**src/rtl/hack_exec_controller.sv**
```systemverilog
// Run-control sequencer for the Hack CPU: boot hold, run/halt/step, PC breakpoint
// and a saturating executed-cycle counter.
//
//   state | meaning
//   ------+---------------------------------------------------------
//   BOOT  | cpu_rst held high while the boot counter drains
//   HALT  | CPU frozen, waiting for step/run
//   RUN   | CPU enabled unless the armed breakpoint matches pc
//   STEP  | CPU enabled for exactly one cycle, then HALT
module hack_exec_controller #(
   parameter int BOOT_CYCLES  = 4,
   parameter bit START_HALTED = 1'b0,
   parameter int CYC_W        = 32
) (
   input  logic             clk,
   input  logic             reset_n,
   input  logic             run_req,
   input  logic             halt_req,
   input  logic             step_req,
   input  logic             soft_rst_req,
   input  logic             bp_en,
   input  logic [14:0]      bp_addr,
   input  logic [14:0]      pc,
   output logic             cpu_rst,
   output logic             cpu_en,
   output logic             halted,
   output logic             bp_hit,
   output logic [1:0]       state,
   output logic [CYC_W-1:0] cycle_count
);

   localparam int BC_W = (BOOT_CYCLES > 2) ? $clog2(BOOT_CYCLES) : 1;
   localparam logic [BC_W-1:0] BOOT_LOAD = BC_W'(BOOT_CYCLES - 1);

   typedef enum logic [1:0] {
      ST_BOOT = 2'd0,
      ST_HALT = 2'd1,
      ST_RUN  = 2'd2,
      ST_STEP = 2'd3
   } state_e;

   state_e           state_q, state_d;
   logic [BC_W-1:0]  boot_cnt_q, boot_cnt_d;
   logic             bp_hit_q, bp_hit_d;
   logic             bp_armed_q, bp_armed_d;
   logic             cpu_rst_q, cpu_rst_d;
   logic             halted_q, halted_d;
   logic [CYC_W-1:0] cycle_count_q, cycle_count_d;
   logic             bp_match;

   // Enable is combinational so the instruction at bp_addr never executes.
   always_comb begin
      bp_match = bp_en && bp_armed_q && (pc == bp_addr);
      cpu_en   = ((state_q == ST_RUN) && !bp_match) || (state_q == ST_STEP);
   end

   always_comb begin
      state_d       = state_q;
      boot_cnt_d    = boot_cnt_q;
      bp_hit_d      = bp_hit_q;
      bp_armed_d    = bp_armed_q;
      cycle_count_d = cycle_count_q;
      if (cpu_en && (cycle_count_q != '1)) begin
         cycle_count_d = cycle_count_q + CYC_W'(1);
      end

      if (soft_rst_req) begin
         state_d       = ST_BOOT;
         boot_cnt_d    = BOOT_LOAD;
         bp_hit_d      = 1'b0;
         bp_armed_d    = 1'b1;
         cycle_count_d = '0;
      end else begin
         unique case (state_q)
            ST_BOOT: begin
               if (boot_cnt_q == '0) begin
                  state_d = START_HALTED ? ST_HALT : ST_RUN;
               end else begin
                  boot_cnt_d = boot_cnt_q - BC_W'(1);
               end
            end
            ST_HALT: begin
               // halt_req outranks step/run even though it is a no-op here
               if (!halt_req) begin
                  if (step_req) begin
                     state_d  = ST_STEP;
                     bp_hit_d = 1'b0;
                  end else if (run_req) begin
                     state_d    = ST_RUN;
                     bp_hit_d   = 1'b0;
                     bp_armed_d = 1'b0;
                  end
               end
            end
            ST_RUN: begin
               bp_armed_d = 1'b1;
               if (bp_match) begin
                  state_d  = ST_HALT;
                  bp_hit_d = 1'b1;
               end else if (halt_req) begin
                  state_d = ST_HALT;
               end
            end
            ST_STEP: begin
               state_d = ST_HALT;
            end
         endcase
      end

      cpu_rst_d = (state_d == ST_BOOT);
      halted_d  = (state_d == ST_HALT);
   end

   always_ff @(posedge clk or negedge reset_n) begin
      if (!reset_n) begin
         state_q       <= ST_BOOT;
         boot_cnt_q    <= BOOT_LOAD;
         bp_hit_q      <= 1'b0;
         bp_armed_q    <= 1'b1;
         cpu_rst_q     <= 1'b1;
         halted_q      <= 1'b0;
         cycle_count_q <= '0;
      end else begin
         state_q       <= state_d;
         boot_cnt_q    <= boot_cnt_d;
         bp_hit_q      <= bp_hit_d;
         bp_armed_q    <= bp_armed_d;
         cpu_rst_q     <= cpu_rst_d;
         halted_q      <= halted_d;
         cycle_count_q <= cycle_count_d;
      end
   end

   assign cpu_rst     = cpu_rst_q;
   assign halted      = halted_q;
   assign bp_hit      = bp_hit_q;
   assign state       = state_q;
   assign cycle_count = cycle_count_q;

endmodule

```
**config.mk**
```make
export PLATFORM = ihp-sg13g2
export DESIGN_NAME = hack_exec_controller
export DESIGN_NICKNAME = d
export VERILOG_FILES = /design/src/rtl/hack_exec_controller.sv
export SDC_FILE = /design/constraint.sdc
export NUM_CORES = 1
export LEC_CHECK = 0
export ABC_CLOCK_PERIOD_IN_PS = 3650
export BUFFER_PORTS_ARGS = -buffer_cell sg13g2_buf_2
export CORE_UTILIZATION = 45
export DETAILED_ROUTE_END_ITERATION = 10
export PLACE_DENSITY = 0.71
export SYNTH_ARGS = -nofsm -noshare
export SYNTH_HDL_FRONTEND = slang
export SYNTH_SLANG_ARGS = --single-unit
```
**constraint.sdc**
```tcl
create_clock -name clk -period 3.65 [get_ports clk]
set_input_delay 0.5475 -clock clk [delete_from_list [all_inputs] [get_ports clk]]
set_output_delay 0.5475 -clock clk [all_outputs]
set_load 0.1 [all_outputs]
```
==> impl_results.md, run 1 <==
* Worst path most repeated cell: buf_2
* DR vias at 2,167
* Synth top cells by count: dfrbpq_1, a21oi_1, nand3_1, nor2_1, inv_1
* Crit. End Element: output port
* CTS tree: built
* Wl on Metal2 at 4.42 mm
* Width of the die at 133 um
* Tightest Hold Check Type: reg2reg
* Die H at 133 um
* Drt initial violations at 117
* Worst EP required at 3.10 ns
* Initial Util at 0.471
* Pre-Repair DR Iteration Count at 4
* Pwr/cell area at 168 nW/um2
* Area after DPL at 4980 um2
* Slew Limit Fails at 0
* Power consumption at 859 uW
* Post-route minimum period at 2.16 ns
* FF+latch count, synth at 40
* Slowest stage cell, crit path: nor4_2
* Average cell area after synthesis at 15.9 um2
* Syn nets at 309
* Residual DRC at 0
* Place WS at 1.46 ns
* Critical-path cell list: buf_2 -> nor2b_1 -> nand4_1 -> nor4_2 -> a21oi_1 -> buf_2
* Die area at 17,700 um2
* Final setup violation count at 0
* Fill cell total of the finished layout at 533
* Worst Path Max Fanout at 6
* Count leader, synth: dfrbpq_1
* Proportion of layout cells with a drive suffix above 1 at 0.247
* Hold_ws at 0.304 ns
* Setup Fix Bufs, Post-CTS at 0
* Post-synth cell types at 29
* Largest net degree at the start of global routing at 9
* Cts bufs inserted at 9
* Congestion Overflow GR at 0
* Sequential area share after synthesis at 0.452
* Row count at 25
* Top FF cell, synth: dfrbpq_1
* Core area at 9210 um2
* Critical Path Max Stage Delay at 0.33 ns
* Total wire length at 8.65 mm
* Vias in the first global route at 2,163
* Metal3 wire length at 4.08 mm
* Fmax at 0.462 GHz
* I/O Buffers at 74
* Final period utilization at 0.593
* Worst Path Arrival at 1.62 ns
* Reg clk slew, reported paths at 0.04 ns
* Max-fanout violation count at 0
* Post_cts resized at 0
* Antenna Nets Post-Route at 0
* Per-cell routed wire length at 24.0 um
* Area leader, netlist: dfrbpq_1
* Post-synthesis instance area at 4330 um2
* Share of the synthesized area in the top cell type at 0.452
* Vias/cell at 6.02
* First-pass GRT wire length at 13.5 mm
* Post-route setup slack at 1.49 ns
* CTS hold repair buffers at 0
* Leakage at 276 nW
* Deepest clock path buffer count at 2
* Status: finished, final reports clean
* Clock sinks at 40
* Tap Cells at 0
* Initial antenna violation count at 0
* Layout area overhead at 17.9%
* Register area at 1960 um2
* Synth warn at 1
* Area of the multi-input gates at 2090 um2
* Post-Syn Instances at 272
* Clock Tree Root: buf_4
* CP Launch Type: primary input
* Hold Fails Final Rpt at 0
* Unrepaired setup endpoints after global routing: false
* VDD IR-drop max at 0.00286 V
* Total track usage at 0.0671
* H-tree depth at 3
* Final Cell Area at 5110 um2
* Fin nets at 399
* I/O pin total at 75
* Final setup TNS at 0 ns
* Metal4 routed WL at 141 um
* Routability cong. at 0.485
* Max-Cap Viols at 0
* Worst Path Class, Setup: in2out
* HPWL Detailed at 6.99 mm
* # diodes at 0
* Slew HR at 0.794
* Clk_skew at 0.00513 ns
* Top cells by area, synth: dfrbpq_1, xnor2_1, a21oi_1, nand3_1, a21o_1
* Clock Latency Late Sink at 0.22 ns
* Worst Tran Pin Value at 0.516 ns
==> cell type report <==
cell class                 instances  area share
inverter                          20      0.0213
clock buffer                       9      0.0256
sequential                        40       0.384
multi-input combinational        197       0.410
timing repair buffer              94       0.160
==> state kept, by name, indices dropped and copies added, names as in the netlist <==
name / count
cycle_count: 32
bp_hit: 1
halted: 1
bp_armed_q: 1
boot_cnt_q: 2
state: 2
cpu_rst: 1
==> where the power goes <==
| part | switching (mW) | internal, mW | total, mW |
|---|---|---|---|
| combinational | 0.0433 | 0.0248 | 0.0681 |
| sequential | 0.00361 | 0.599 | 0.603 |
| clock | 0.0975 | 0.0904 | 0.188 |
| total | 0.144 | 0.715 | 0.859 |
==> path summary, 6_finish.rpt <==
path	start	end	slack, ns	cells after the start
min in group asynchronous	reset_n	cycle_count[10]	0.54	1
worst max register to register	cycle_count[0]	cycle_count[21]	1.84	7
worst min-delay path	cycle_count[31]	cycle_count[31]	0.30	2
worst min register to register	cycle_count[31]	cycle_count[31]	0.30	2
worst max-delay path	bp_en	cpu_en	1.49	6
max in group asynchronous	reset_n	cycle_count[21]	2.42	4
==> worst max-delay path: cells and delay by family <==
family	cells	cell delay [ns]
simple gates	3	0.57
buf+inv	2	0.30
compound gates	1	0.21
==> routing by layer <==
layer,vias up,GRT usage,part of all wire
Metal1,1163,-,-
Metal2,966,0.166,0.51
Metal3,38,0.109,0.47
Metal4,0,0,0.016
Metal5,-,0,0
==> layout by cell type (no fill, tap or decap) <==
cell type,count
nor2_1,22
mux2_1,5
a22oi_1,2
nand2_1,11
dfrbpq_1,40
a21oi_2,3
o21ai_1,10
or3_1,8
nor4_2,2
a221oi_1,4
inv_1,20
a21oi_1,25
nand4_1,12
a21o_1,15
nor4_1,3
nor3_1,5
and3_1,4
nand3_1,22
buf_1,20
and3_2,1
or2_1,1
buf_2,74
nor2b_1,6
xnor2_1,18
nand2b_1,1
and4_1,5
and2_1,12
buf_4,9
==> through the flow <==
step / util / std cells
after floorplan: - / 272
after global routing: 0.555 / 360
after CTS: 0.555 / 360
final: 0.555 / 360
after global placement: 0.541 / 351
after detailed placement: 0.541 / 351
==> kinds of logic after synthesis <==
kind of cell / after synthesis / share of synthesized area
compound gates: 59 / 0.146
mux: 5 / 0.0209
xor+xnor: 18 / 0.0603
flops: 40 / 0.452
simple gates: 115 / 0.256
buf+inv: 35 / 0.0649
Power figures use the tool's default switching activity.
==> run 2: changes to the inputs <==
ABC_CLOCK_PERIOD_IN_PS = 2170   (was 3650)
clock period = 2.17 ns   (was 3.65 ns; I/O delays follow)
==> impl_results.md, run 2 (synthesis gave the netlist of run 1 again) <==
* Power consumption at 1.44 mW
* Final period utilization at 0.859
* Tightest Hold Check Type: in2reg
* Psw at 237 uW
* Core area at 9210 um2
* Sequential share of power at 0.704
* Delay-heaviest family, CP: simple AND/OR/NAND/NOR gates
* Final setup TNS at 0 ns
* Critical path buffers and inverters at 1
* CTS hold repair buffers at 0
* Most frequent cells in the layout: buf_2, dfrbpq_1, a21oi_1
* Fin nets at 401
* Status: finished, final reports clean
* Antenna Nets Post-Route at 0
* Post_cts resized at 0
* Largest net degree at the start of global routing at 9
* Worst Path Class, Setup: reg2reg
* Pre-Repair DR Iteration Count at 4
* Unrepaired setup endpoints after global routing: false
* Initial antenna violation count at 0
* CP Launch Type: register
* Routability cong. at 0.483
* Slew HR at 0.759
* VDD IR-drop max at 0.00198 V
* Critical Path Max Stage Delay at 0.41 ns
* Slowest stage cell, crit path: a221oi_1
* Width of the die at 133 um
* Total wire length at 8.67 mm
* Clk_skew at 0.00402 ns
* Congestion Overflow GR at 0
* Crit. End Element: register
* H-tree depth at 3
* Vias/cell at 5.85
* Finished Layout Cells at 362
* Initial Util at 0.471
* Clock Latency Late Sink at 0.23 ns
* Drt initial violations at 150
* I/O Buffers at 74
* Worst EP required at 2.28 ns
* Critical-path cell list: and4_1 -> and4_1 -> nand3_1 -> a221oi_1 -> buf_1 -> nand3_1 -> a21oi_2
* Final setup violation count at 0
* Comb power frac at 0.080
* Max-fanout violation count at 0
* I/O pin total at 75
* Clock Tree Root: buf_4
* Worst Path Max Fanout at 8
* Die H at 133 um
* Total track usage at 0.0688
* Clock sinks at 40
* # diodes at 0
* Setup Fix Bufs, Post-CTS at 0
* Wl on Metal2 at 4.59 mm
* Largest register FFs at 32
* Hold Fails Final Rpt at 0
* Row count at 25
* P_int at 1.20 mW
* Metal4 routed WL at 149 um
* Die area at 17,700 um2
* Proportion of layout cells with a drive suffix above 1 at 0.246
* Deepest clock path buffer count at 2
* Leakage at 279 nW
* Layout area overhead at 18.2%
* Tap Cells at 0
* Placed cells at 353
* Worst Path Arrival at 1.98 ns
* Post-route minimum period at 1.86 ns
* Reg clk slew, reported paths at 0.04 ns
* Sw frac at 0.164
* Metal3 wire length at 3.94 mm
* Vias in the first global route at 2,157
* Pwr/cell area at 281 nW/um2
* Most common cell after layout, fill and taps aside: buf_2
* Slew Limit Fails at 0
* Max-Cap Viols at 0
* Worst Tran Pin Value at 0.604 ns
* Fmax at 0.536 GHz
* Cts bufs inserted at 9
* Clock share of power at 0.215
* Residual DRC at 0
* Per-cell routed wire length at 24.0 um
* First-pass GRT wire length at 13.7 mm
* CTS tree: built
* HPWL Detailed at 6.98 mm
* DR vias at 2,119
## run 2: cell count changes in the layout (fill, tap and decap cells not counted), sizes merged
cell / previous run / this run
buf: 103 / 105
## run 2: cell type report
| class | count | area, um2 |
|---|---|---|
| sequential | 40 | 1960 |
| clock buffer | 9 | 131 |
| multi-input combinational | 197 | 2090 |
| fill | 515 | 4080 |
| inverter | 20 | 109 |
| timing repair buffer | 96 | 831 |
## run 2: stage by stage
stage	hold slack [ns]	utilization	cell area (um2)	worst slack, ns
floorplan	0.282	-	4330	0.140
detailed placement	0.303	0.542	4990	0.346
global placement	0.291	0.542	4990	0.378
global route	0.250	0.556	5120	0.166
CTS	0.267	0.556	5120	0.334
finish	0.266	0.556	5120	0.305
## run 2: layer usage
metal   GRT usage  share of wire  vias to the layer above
Metal5          0              0                        -
Metal4          0          0.017                        0
Metal3      0.110           0.45                       30
Metal2      0.172           0.53                      920
Metal1          -              -                     1169
## run 2: path summary, 6_finish.rpt
| kind | startpoint | end | depth (start not counted) | slack, ns |
|---|---|---|---|---|
| max | cycle_count[0] | cycle_count[21] | 7 | 0.31 |
| min reg2reg | cycle_count[31] | cycle_count[31] | 2 | 0.31 |
| max reg2reg | cycle_count[0] | cycle_count[21] | 7 | 0.31 |
| min in group asynchronous | reset_n | bp_hit | 1 | 0.36 |
| max in group asynchronous | reset_n | cycle_count[20] | 3 | 1.32 |
| min | soft_rst_req | cycle_count[21] | 2 | 0.27 |
## run 2: power groups by stage
stage / Sequential (mW) / Combinational [mW] / Clock, mW
final: 1.01 / 0.116 / 0.310
after detailed placement: 1.03 / 0.116 / 0
after global placement: 1.03 / 0.114 / 0
after floorplan: 1.04 / 0.0560 / 0
after CTS: 1.01 / 0.117 / 0.319
after global routing: 1.01 / 0.127 / 0.348
